===== src/rtl/outwr_pkg.sv =====
// outwr_pkg: shared record type, framing constants and serialiser states
package outwr_pkg;
  typedef struct packed {
    logic [15:0] addr;
    logic [23:0] value;
  } record_t;
  localparam int RECORD_BYTES = 5;
  localparam logic [7:0] FRAME_SOF = 8'hA5;
  typedef enum logic [1:0] {IDLE, HDR, SEND, CHK} state_t;
endpackage


===== src/rtl/outwr_fifo.sv =====
// outwr_fifo: record FIFO, pointers wrap modulo DEPTH (power of 2)
// Ports: clk, reset (sync, active-high); push/din write; pop advances head;
//        head = oldest record, count = records held, full/empty from registered count.
module outwr_fifo
  import outwr_pkg::*;
#(
  parameter int DEPTH = 16
) (
  input  logic                     clk,
  input  logic                     reset,
  input  logic                     push,
  input  record_t                  din,
  input  logic                     pop,
  output record_t                  head,
  output logic [$clog2(DEPTH):0]   count,
  output logic                     full,
  output logic                     empty
);
  localparam int AW = $clog2(DEPTH);
  record_t mem_q [DEPTH];
  logic [AW-1:0] wr_q, wr_d, rd_q, rd_d;
  logic [AW:0] cnt_q, cnt_d;
  always_comb begin
    wr_d = push ? wr_q + 1'b1 : wr_q;
    rd_d = pop ? rd_q + 1'b1 : rd_q;
    cnt_d = cnt_q + {{AW{1'b0}}, push} - {{AW{1'b0}}, pop};
    head = mem_q[rd_q];
    count = cnt_q;
    full = cnt_q == (AW+1)'(DEPTH);
    empty = cnt_q == '0;
  end
  always_ff @(posedge clk) begin
    if (reset) begin
      wr_q <= '0;
      rd_q <= '0;
      cnt_q <= '0;
    end else begin
      wr_q <= wr_d;
      rd_q <= rd_d;
      cnt_q <= cnt_d;
    end
  end
  always_ff @(posedge clk)
    if (push) mem_q[wr_q] <= din;
endmodule


===== src/rtl/result_stream_writer.sv =====
// result_stream_writer: dedups result records, buffers them and streams them out as bytes
// Ports: clk, reset (sync, active-high); data/enable = result bus from the processor;
//        tx_data/tx_valid/tx_ready = byte stream (MSB first); fifo_count, overflow (sticky),
//        drop_count (saturating), busy = work pending.
// Optional OUTWR_FRAME_EN: each record framed as A5, 5 payload bytes, XOR checksum.
module result_stream_writer
  import outwr_pkg::*;
#(
  parameter int DEPTH = 16,
  parameter int CNT_W = 16
) (
  input  logic                     clk,
  input  logic                     reset,
  input  logic [39:0]              data,
  input  logic                     enable,
  output logic [7:0]               tx_data,
  output logic                     tx_valid,
  input  logic                     tx_ready,
  output logic [$clog2(DEPTH):0]   fifo_count,
  output logic                     overflow,
  output logic [CNT_W-1:0]         drop_count,
  output logic                     busy
);
  record_t head, sh_q, sh_d;
  logic full, empty, push, pop, is_new;
  logic [39:0] last_rec_q, last_rec_d;
  logic last_valid_q, last_valid_d, overflow_q, overflow_d;
  logic [CNT_W-1:0] drop_cnt_q, drop_cnt_d;
  logic [2:0] idx_q, idx_d;
  state_t state_q, state_d;
  outwr_fifo #(.DEPTH(DEPTH)) u_fifo (
    .clk(clk), .reset(reset), .push(push), .din(record_t'(data)), .pop(pop),
    .head(head), .count(fifo_count), .full(full), .empty(empty)
  );
  // A new record updates the dedup register even when it has to be dropped.
  always_comb begin
    is_new = enable && (!last_valid_q || data != last_rec_q);
    push = is_new && !full;
    last_rec_d = is_new ? data : last_rec_q;
    last_valid_d = last_valid_q | is_new;
    overflow_d = overflow_q | (is_new && full);
    drop_cnt_d = (is_new && full && !(&drop_cnt_q)) ? drop_cnt_q + 1'b1 : drop_cnt_q;
  end
  always_comb begin
    state_d = state_q;
    idx_d = idx_q;
    sh_d = sh_q;
    pop = 1'b0;
    tx_valid = 1'b0;
    tx_data = 8'h00;
    case (state_q)
      IDLE: if (!empty) begin
        pop = 1'b1;
        sh_d = head;
        idx_d = '0;
`ifdef OUTWR_FRAME_EN
        state_d = HDR;
`else
        state_d = SEND;
`endif
      end
`ifdef OUTWR_FRAME_EN
      HDR: begin
        tx_valid = 1'b1;
        tx_data = FRAME_SOF;
        if (tx_ready) state_d = SEND;
      end
      CHK: begin
        tx_valid = 1'b1;
        tx_data = sh_q[39:32] ^ sh_q[31:24] ^ sh_q[23:16] ^ sh_q[15:8] ^ sh_q[7:0];
        if (tx_ready) state_d = IDLE;
      end
`endif
      SEND: begin
        tx_valid = 1'b1;
        tx_data = 8'(sh_q >> {3'(3'(RECORD_BYTES - 1) - idx_q), 3'b000});
        if (tx_ready) begin
          idx_d = idx_q + 3'd1;
`ifdef OUTWR_FRAME_EN
          if (idx_q == 3'(RECORD_BYTES - 1)) state_d = CHK;
`else
          if (idx_q == 3'(RECORD_BYTES - 1)) state_d = IDLE;
`endif
        end
      end
      default: state_d = IDLE;
    endcase
    overflow = overflow_q;
    drop_count = drop_cnt_q;
    busy = !empty || state_q != IDLE;
  end
  always_ff @(posedge clk) begin
    if (reset) begin
      last_rec_q <= '0;
      last_valid_q <= 1'b0;
      overflow_q <= 1'b0;
      drop_cnt_q <= '0;
      state_q <= IDLE;
      idx_q <= '0;
      sh_q <= '0;
    end else begin
      last_rec_q <= last_rec_d;
      last_valid_q <= last_valid_d;
      overflow_q <= overflow_d;
      drop_cnt_q <= drop_cnt_d;
      state_q <= state_d;
      idx_q <= idx_d;
      sh_q <= sh_d;
    end
  end
endmodule


===== config.mk =====
export PLATFORM = asap7
export DESIGN_NAME = result_stream_writer
export DESIGN_NICKNAME = d
export VERILOG_FILES = /design/src/rtl/outwr_pkg.sv /design/src/rtl/outwr_fifo.sv /design/src/rtl/result_stream_writer.sv
export SDC_FILE = /design/constraint.sdc
export NUM_CORES = 1
export LEC_CHECK = 0
export BUFFER_PORTS_ARGS = -buffer_cell BUFx3_ASAP7_75t_R
export CORE_UTILIZATION = 30
export CORNER = WC
export CTS_CLUSTER_DIAMETER = 20
export DETAILED_ROUTE_END_ITERATION = 8
export PLACE_DENSITY = 0.51
export SYNTH_ARGS = -nofsm -noshare
export SYNTH_HDL_FRONTEND = slang
export SYNTH_HIERARCHICAL = 1
export SYNTH_MINIMUM_KEEP_SIZE = 0
export SYNTH_SLANG_ARGS = --single-unit

===== constraint.sdc =====
# times in ps, capacitances in fF
create_clock -name clk -period 1280 [get_ports clk]
set_input_delay 192 -clock clk [delete_from_list [all_inputs] [get_ports clk]]
set_output_delay 192 -clock clk [all_outputs]
set_load 3 [all_outputs]

==> summary.md, run 1 <==
| Metric | Value |
|---|---|
| Crit Reg-Reg Endpoint | u_fifo/mem_q[3][25] |
| Clock transition at path regs | 24 ps |
| Combinational Power Share | 33.3% |
| M2 WL | 5480 um |
| Startpoint Class | input pin |
| Vias | 33407 |
| Seq/Total Area, Yosys | 42.4% |
| Largest net degree at the start of global routing | 95 |
| Clock share of power | 23.9% |
| Nets | 3900 |
| Sequential share of power | 42.8% |
| Total core area | 1730 sq um |
| Die W | 43.7 um |
| Outcome | completed |
| # H-tree levels | 2 |
| ANT cells | 0 |
| R2r setup slk | 311 ps |
| Post-Route Setup TNS | 0 ps |
| Area grow syn2layout | 1.00% |
| Switch share | 29.0% |
| Initial DRC count | 1078 |
| Max VDD drop | 1120 uV |
| Vias in the first global route | 29417 |
| Placer congestion estimate | 0.546 |
| Yosys reg bits | 759 |
| Setup violations, final | 0 |
| Reg-to-Reg Start | last_rec_q[8] |
| Die footprint | 1910 sq um |
| Critical-path cell list | BUFx3 -> XNOR2x2 -> OR4x1 -> OR5x1 -> OR4x2 -> NAND2x2 -> NOR2x1 -> AND3x2 -> NAND2x1 -> BUFx3 -> AO21x1 |
| CTS Sinks | 759 |
| DIE HEIGHT | 43.7 um |
| Switching Power | 0.534 mW |
| Top post-synthesis cells by area | DFFHQNx1 42%, OA211x2 9.3%, NAND2x1 9.2%, AO21x1 8.3%, NOR2x1 7.1% |
| Worst-Skew Late Latency | 148 ps |
| Clock Tree Buf Depth | 3 |
| Critical Path RT | 1395 ps |
| Worst min-delay path endpoint | u_fifo/wr_q[3] |
| HPWL after DPL | 7180 um |
| CP max-delay cell | OR4x2 |
| Max Clk Rate | 1010 MHz |
| Post-cts sizing count | 0 |
| Hold-critical path depth | 2 |
| Power density over the cells | 3490 nW/um^2 |
| Share of layout cells above drive strength 1 | 27.3% |
| Critical Path Most Common Cell | BUFx3 |
| Cell variety after synth | 38 |
| CTS tree | built |
| Synth Cell Area | 522 sq um |
| Critical path class | input pin to flop |
| PnR worst setup slack | 292 ps |
| First-pass GRT wire length | 17600 um |
| Pleak | 6430 nW |
| Worst-path fanout max | 33 |
| Wirelength, routed | 12100 um |
| Pre-CTS WS | 153 ps |
| Worst hold path class | input pin to flop |
| Max Cap Viol | 0 |
| Hold Fails Final Rpt | 0 |
| Period utilisation layout | 77.2% |
| Synth warn | 33 |
| Crit path capture type | flop |
| Root buf cell | BUFx8 |
| IO Count | 76 |
| Pins Over Slew Limit | 0 |
| Syn nets | 4156 |
| First drt pass iteration count | 4 |
| Slew headroom | 18.5% |
| Post-synthesis cell count | 4111 |
| Internal | 1.30 mW |
| RSZ-0062 raised after global routing | false |
| Arrival time worst endpoint | 1103 ps |
| Gr ovfl total | 0 |
| Tmin final | 988 ps |
| Row cnt | 154 |
| Hold path startpoint | reset |
| Area leader, netlist | DFFHQNx1 |
| Top-area cell type share of the netlist area | 42.4% |
| FF-to-FF path depth | 10 |
| Antenna Nets Post-Route | 0 |
| Vias/cell | 7.82 |
| Cts hold-fix bufs | 0 |
| Post-CTS Setup Inserts | 0 |
| Total GRT Usage | 7.36% |
| Worst path max stage delay | 132 ps |
| M4 Wirelength | 613 um |
| DRC | 0 |
| Syn avg cell area | 0.127 sq um |
| PortBufs | 75 |
| TritonCTS buffer count | 45 |
| Worst Tran Pin Value | 261 ps |
| Initial Utilization | 30.1% |
| WL M3 | 5750 um |
| Wirelength per Cell | 2.82 um |
| Worst Clk Skew | 16.9 ps |
per-stage QoR:
| stage | power, mW | hold slack [ps] | cell area (sq um) | std cells | util (%) |
|---|---|---|---|---|---|
| final | 1.84 | 90.1 | 528 | 4273 | 30.4 |
| after global routing | 1.90 | 78.2 | 528 | 4273 | 30.4 |
| after CTS | 1.85 | 75.7 | 527 | 4272 | 30.4 |
| after detailed placement | 1.42 | 90.9 | 508 | 4193 | 29.3 |
| after global placement | 1.42 | 89.4 | 508 | 4193 | 29.3 |
| after floorplan | 1.37 | 84.1 | 522 | 4111 | - |
sequential cells by signal, indices dropped and copies added (netlist names), named ones only:
name	flops
idx_q	3
u_fifo/mem_q	640
last_valid_q	1
u_fifo/count	5
sh_q	40
u_fifo/rd_q	4
drop_count	16
u_fifo/wr_q	4
last_rec_q	40
state_q	1
overflow	1
layout make-up:
type | count | area [sq um]
clock buffers | 70 | 18.5
clock inverters | 9 | 1.08
fillers | 7796 | 1210
inverters | 422 | 18.6
multi-input cells | 2483 | 244
flip-flops and latches | 759 | 221
well taps | 386 | 11.3
repair buffers | 144 | 13.2
synthesized netlist by cell type, drive strengths merged:
library cell,n
OAI21,2
OR5,3
AO22,4
AND5,14
OA33,80
AO32,2
BUF,447
OR2,6
OAI22,2
OA21,183
XNOR2,33
AO21,538
AO221,3
OA211,418
DFFHQN,759
AND3,70
AND2,55
AND4,47
FA,1
NAND2,549
XOR2,1
NAND3,1
OA222,1
AOI21,4
NOR2,423
OR4,19
OR3,24
INV,422
worst max-delay path: cells and delay by family:
kind / cells / cell delay (ps)
xor+xnor: 1 / 72
simple gates: 7 / 606
buf+inv: 2 / 157
compound gates: 1 / 53
cell families after synthesis:
kind of cell               Yosys count  synth area share [%]
AOI/OAI and AO/OA                 1237                  24.7
and+or+nand+nor                   1211                  20.8
buffers and inverters              869                  11.0
DFF                                759                  42.4
xor gates and xnor gates            34                  1.04
adders and majority gates            1                0.0391
power by group through the flow:
stage	Sequential [mW]	Clock, mW	Combinational [mW]
floorplan	0.791	0	0.576
global placement	0.807	0	0.611
detailed placement	0.806	0	0.612
CTS	0.788	0.447	0.615
global route	0.792	0.464	0.645
finish	0.787	0.440	0.613
how the worst max path moves through the flow:
| stage | start | endpoint | slack, ps | cells after the start |
|---|---|---|---|---|
| after floorplan | data[8] | u_fifo/count[4] | 370 | 15 |
| after global placement | data[8] | u_fifo/mem_q[3][27] | 156 | 11 |
| after detailed placement | data[8] | u_fifo/mem_q[3][25] | 153 | 11 |
| after CTS | data[8] | u_fifo/mem_q[3][25] | 307 | 11 |
| after global routing | data[8] | u_fifo/mem_q[3][26] | 277 | 11 |
| final | data[8] | u_fifo/mem_q[3][25] | 292 | 11 |
placed cells by master, fill, tap and decap left out, drive strengths merged, types with 3 or more instances in the layout:
cell / instances
DFFHQN: 759
NAND2: 549
AO21: 538
INV: 430
NOR2: 423
OA211: 418
BUF: 214
OA21: 183
OA33: 80
AND3: 70
AND2: 55
AND4: 47
XNOR2: 33
OR3: 24
OR4: 19
AND5: 14
OR2: 6
AO22: 4
AOI21: 4
OR5: 3
AO221: 3
layer usage:
| metal | GRT usage, % | vias to the layer above | part of all wire [%] |
|---|---|---|---|
| M6 | 0 | 0 | 0 |
| M5 | 1.13 | 0 | 1.9 |
| M4 | 1.06 | 128 | 5.1 |
| M1 | - | 13172 | - |
| M7 | 0 | - | 0 |
| M2 | 18.6 | 18971 | 45 |
| M3 | 14.9 | 1136 | 48 |
Power figures use the tool's default switching activity.
==> run 2: changes to the inputs <==
- PLACE_DENSITY: 0.51 -> 0.53
- clock period: 1280 -> 845 ps (I/O delays scaled with it)
==> run 2 against run 1 <==
Clock skew shrank 1.3 ps. Count of clock-buffer cells in the layout increased by 7. Critical path depth up 1. Total power up 51%. Critical path type is now flop to flop. Highest routed layer unchanged. Routed wire length grew 4.3%. Setup slack worse by 200 ps. Flip-flop and latch count did not move. Clock power up 47%. Via count grew 3.2%. Register-to-register slack got worse by 220 ps. Combinational power up 54%. Sequential power is 51% higher. Largest power group unchanged.
==> summary.md, run 2 (synthesis gave the netlist of run 1 again) <==
| Metric | Value |
|---|---|
| Switching Power | 0.818 mW |
| Worst-path fanout max | 55 |
| Startpoint Class | flop |
| First-pass GRT wire length | 18200 um |
| Worst-Skew Late Latency | 148 ps |
| Combinational Power Share | 33.9% |
| # H-tree levels | 2 |
| Critical Path Most Common Cell | NOR2x1 |
| CP max-delay cell | DFFHQNx1 |
| Post-layout instance area | 534 sq um |
| CTS Sinks | 759 |
| Vias in the first global route | 29831 |
| DIE HEIGHT | 43.7 um |
| Die footprint | 1910 sq um |
| Clock transition at path regs | 24 ps |
| Gr ovfl total | 0 |
| Worst Tran Pin Value | 298 ps |
| Largest net degree at the start of global routing | 87 |
| Post-Route Setup TNS | 0 ps |
| Share of layout cells above drive strength 1 | 28.7% |
| Largest registers | u_fifo/mem_q: 640 flops, last_rec_q: 40 flops, sh_q: 40 flops |
| Fillers | 7811 |
| Max VDD drop | 2100 uV |
| Total core area | 1730 sq um |
| Setup violations, final | 0 |
| Period utilisation layout | 89.2% |
| Max Cap Viol | 0 |
| Worst setup endpoint | u_fifo/mem_q[1][34] |
| Total GRT Usage | 7.64% |
| R2r setup slk | 91 ps |
| FF-to-FF path depth | 12 |
| Crit Reg-Reg Endpoint | u_fifo/mem_q[1][34] |
| Max Clk Rate | 1330 MHz |
| Critical path class | flop to flop |
| Reg-to-Reg Start | last_rec_q[10] |
| Area grow syn2layout | 2.18% |
| Reg with most FFs | u_fifo/mem_q |
| Wirelength per Cell | 2.89 um |
| Row cnt | 154 |
| Placed cells | 4267 |
| Post-cts sizing count | 0 |
| Clock share of power | 23.3% |
| Power density over the cells | 5210 nW/um^2 |
| Tmin final | 754 ps |
| Hold Fails Final Rpt | 0 |
| Wirelength, routed | 12600 um |
| Initial DRC count | 933 |
| Critical Path RT | 962 ps |
| Worst Clk Skew | 15.6 ps |
| Internal | 1.96 mW |
| Pins Over Slew Limit | 0 |
| Pleak | 6570 nW |
| Cts hold-fix bufs | 0 |
| IO Count | 76 |
| Slew headroom | 6.78% |
| Sequential share of power | 42.9% |
| Arrival time worst endpoint | 871 ps |
| Max reg flops | 640 |
| Most common cell after layout, fill and taps aside | DFFHQNx1 |
| Root buf cell | BUFx8 |
| CP Launch Point | last_rec_q[10] |
| Antenna Nets Post-Route | 0 |
| Placer congestion estimate | 0.566 |
| Outcome | completed |
| Worst path max stage delay | 85 ps |
| Vias | 34490 |
| Dpl cell area | 515 sq um |
| Clock Tree Buf Depth | 3 |
| Critical-path cell list | XNOR2x2 -> OR4x1 -> OR5x1 -> OR4x2 -> NAND2x2 -> NOR2x1 -> BUFx3 -> AND3x2 -> AND3x1 -> BUFx6f -> NOR2x1 -> AO21x2 |
| TritonCTS buffer count | 45 |
| Initial Utilization | 30.1% |
| CTS tree | built |
| Crit path capture type | flop |
| ANT cells | 0 |
| Vias/cell | 7.93 |
| Die W | 43.7 um |
| Worst hold path class | input pin to flop |
| HPWL after DPL | 7940 um |
| Nets | 3973 |
| First drt pass iteration count | 4 |
| DRC | 0 |
| Switch share | 29.4% |
| Highest-count cells in the layout ignoring fill and taps | 755 x DFFHQNx1, 548 x NAND2x1, 498 x AO21x1 |
| Final cell count without fillers | 4349 |
| Post-CTS Setup Inserts | 0 |
| RSZ-0062 raised after global routing | false |
| PortBufs | 75 |
## run 2: cell count changes in the layout (fill, tap and decap cells not counted), moves of 3 or more
cell,before,now
BUFx4f,8,12
BUFx10,9,6
BUFx24,4,1
INVx3,6,3
BUFx3,93,102
BUFx6f,5,26
BUFx2,32,82
## run 2: through the flow
step	util [%]	setup WS, ps	hold WS [ps]	power (mW)
floorplan	-	5.38	84.1	2.07
CTS	30.8	107	13.1	2.79
detailed placement	29.7	44.6	92.1	2.16
global placement	29.7	42.8	89.7	2.16
global route	30.8	74.6	12.9	2.87
finish	30.8	90.9	22.6	2.78
## run 2: worst min path at each step
stage,from,endpoint,slack [ps],cells after the start
2_1_floorplan,drop_count[11],drop_count[11],84,1
3_3_place_gp,drop_count[11],drop_count[11],90,1
3_5_place_dp,drop_count[11],drop_count[11],92,1
4_1_cts,reset,u_fifo/wr_q[3],13,2
5_1_grt,reset,u_fifo/wr_q[3],13,2
6_report,reset,u_fifo/wr_q[3],23,2
## run 2: metal layers
metal	up-vias	wire, um	track usage [%]	part of all wire (%)
M5	0	193	0.972	1.5
M1	13321	-	-	-
M3	1408	5910	15.2	47
M4	121	800	1.49	6.4
M2	19640	5680	19.5	45
M7	-	0	0	0
M6	0	0	0	0
## run 2: cell type report
type / count / area [sq um] / area share (%)
multi-input combinational: 2483 / 244 / 45.6
sequential: 759 / 221 / 41.5
timing repair buffer: 217 / 20.0 / 3.74
inverter: 422 / 18.6 / 3.49
clock buffer: 77 / 18.2 / 3.41
tap: 386 / 11.3 / 2.11
clock inverter: 5 / 0.744 / 0.139
## run 2: critical path: cells and delay by family (launching register included)
family	cells	cell delay (ps)
XOR/XNOR	1	67
AND/OR/NAND/NOR	8	379
flip-flops	1	85
buffers and inverters	2	112
AO/OA/AOI/OAI	1	33
## run 2: power groups by stage
stage               Sequential (mW)  Clock, mW  Combinational [mW]
floorplan                      1.20          0               0.871
global placement               1.22          0               0.935
detailed placement             1.22          0               0.937
CTS                            1.19      0.657               0.941
global route                   1.20      0.683               0.986
finish                         1.19      0.648               0.943
==> run 3: changes to the inputs <==
==> constraint.sdc (replaced) <==
# times in ps, capacitances in fF
create_clock -name clk -period 845 [get_ports clk]
set_input_delay 42.25 -clock clk [delete_from_list [all_inputs] [get_ports clk]]
set_output_delay 42.25 -clock clk [all_outputs]
set_load 3 [all_outputs]
==> run 3 against run 2 <==
Total power up 0.83%. Sequential power about the same. First-iteration DRC count increased by 3.9%. Count of clock-buffer cells in the layout decreased by 13. Global-route usage grew 0.29 points.
==> summary.md, run 3 (synthesis gave the netlist of run 1 again) <==
| Metric | Value |
|---|---|
| Hold-critical path depth | 3 |
| Worst path max stage delay | 84 ps |
| Most common cell after layout, fill and taps aside | DFFHQNx1 |
| Total core area | 1730 sq um |
| First-pass GRT wire length | 18800 um |
| Hold path startpoint | data[38] |
| Worst Tran Pin Value | 281 ps |
| Power density over the cells | 5230 nW/um^2 |
| DIE HEIGHT | 43.7 um |
| R2r setup slk | 49 ps |
| Tmin final | 796 ps |
| Pleak | 6590 nW |
| Cts hold-fix bufs | 63 |
| Total GRT Usage | 7.93% |
| Max Clk Rate | 1260 MHz |
| Hold Fails Final Rpt | 0 |
| Worst-Skew Late Latency | 150 ps |
| TritonCTS buffer count | 44 |
| IO Count | 76 |
| Critical Path Most Common Cell | OR4x1 |
| Nets | 4011 |
| Max reg flops | 640 |
| Die W | 43.7 um |
| Max Cap Viol | 0 |
| Arrival time worst endpoint | 913 ps |
| Critical Path RT | 963 ps |
| Slew headroom | 12.3% |
| Placer congestion estimate | 0.564 |
| Multi-input gate area | 244 sq um |
| Share of layout cells above drive strength 1 | 29.3% |
| Startpoint Class | flop |
| Worst hold path class | input pin to flop |
| Row cnt | 154 |
| Gr ovfl total | 0 |
| Fillers | 7819 |
| Initial Utilization | 30.1% |
| Pins Over Slew Limit | 0 |
| Max VDD drop | 2080 uV |
| Reg-to-Reg Start | last_rec_q[8] |
| Area grow syn2layout | 2.68% |
| Post-CTS Setup Inserts | 0 |
| Largest registers | u_fifo/mem_q: 640 flops, last_rec_q: 40 flops, sh_q: 40 flops |
| First drt pass iteration count | 4 |
| FF-to-FF path depth | 11 |
| Post-Route Utilization | 30.9% |
| Wirelength, routed | 13000 um |
| CP max-delay cell | DFFHQNx1 |
| Vias | 34704 |
| Post-cts sizing count | 0 |
| CTS tree | built |
| Outcome | completed |
| Largest net degree at the start of global routing | 104 |
| HPWL after DPL | 7660 um |
| Crit path capture type | flop |
| Wirelength per Cell | 2.97 um |
| Clock Tree Buf Depth | 3 |
| # H-tree levels | 2 |
| Critical path class | flop to flop |
| Worst Clk Skew | 17.4 ps |
| DRC | 0 |
| Initial DRC count | 969 |
| Crit Reg-Reg Endpoint | u_fifo/mem_q[11][7] |
| Worst-path fanout max | 42 |
| Sequential cell area | 221 sq um |
| PortBufs | 75 |
| ANT cells | 0 |
| Dpl cell area | 513 sq um |
| Antenna Nets Post-Route | 0 |
| Pwr Total | 2.81 mW |
| CTS Sinks | 759 |
| Period utilisation layout | 94.1% |
| Worst min-delay path endpoint | u_fifo/mem_q[14][38] |
| Highest-count cells in the layout ignoring fill and taps | 755 x DFFHQNx1, 548 x NAND2x1, 498 x AO21x1 |
| Reg with most FFs | u_fifo/mem_q |
| RSZ-0062 raised after global routing | false |
| Vias in the first global route | 30204 |
| Vias/cell | 7.92 |
| Root buf cell | BUFx8 |
| Post-Route Setup TNS | 0 ps |
| Die footprint | 1910 sq um |
| Critical-path cell list | XNOR2x2 -> OR4x1 -> OR5x1 -> OR4x2 -> NAND2x2 -> NOR2x1 -> BUFx2 -> NAND2x1 -> OR4x1 -> BUFx5 -> OA21x2 |
| Clock transition at path regs | 25 ps |
| Setup violations, final | 0 |
| Post-layout instance area | 536 sq um |
run 3: how the worst max path moves through the flow:
stage | from | to | slack, ps
2_1_floorplan | last_rec_q[8] | u_fifo/count[4] | 40
3_3_place_gp | data[13] | u_fifo/mem_q[11][29] | 66
3_5_place_dp | data[13] | u_fifo/mem_q[11][7] | 65
4_1_cts | last_rec_q[8] | u_fifo/mem_q[11][7] | 58
5_1_grt | last_rec_q[8] | u_fifo/mem_q[11][7] | 30
6_report | last_rec_q[8] | u_fifo/mem_q[11][7] | 49
run 3: final cells by class:
type	instances	share of cell area (%)
clock buffers	64	3.32
inverters	422	3.47
repair buffers	256	4.16
well taps	386	2.10
multi-input cells	2483	45.4
flip-flops and latches	759	41.3
clock inverters	13	0.266
run 3: through the flow:
step / worst slack (ps) / instances / hold WS (ps)
final: 49.4 / 4383 / 10.6
after global routing: 30.3 / 4383 / 0.588
after CTS: 58.5 / 4383 / 2.74
after detailed placement: 64.7 / 4243 / 90.4
after global placement: 66.2 / 4243 / 90.3
after floorplan: 39.9 / 4111 / 33.6
run 3: per-layer routing:
layer  vias up  track usage [%]  wire length (um)
M1       13393                -                 -
M2       19683             19.8              5700
M3        1485             16.1              6210
M4         141             1.60               896
M5           2             1.01               200
M6           0                0                 0
M7           -                0                 0
run 3: critical path, delay by kind of cell, from the launching register on:
family / cells / cell delay, ps
xor+xnor: 1 / 59
flops: 1 / 84
simple gates: 7 / 365
buf+inv: 2 / 157
compound gates: 1 / 63
run 3: power by group:
part / switching (mW) / internal [mW]
combinational: 0.425 / 0.524
sequential: 0.0993 / 1.09
clock: 0.305 / 0.356
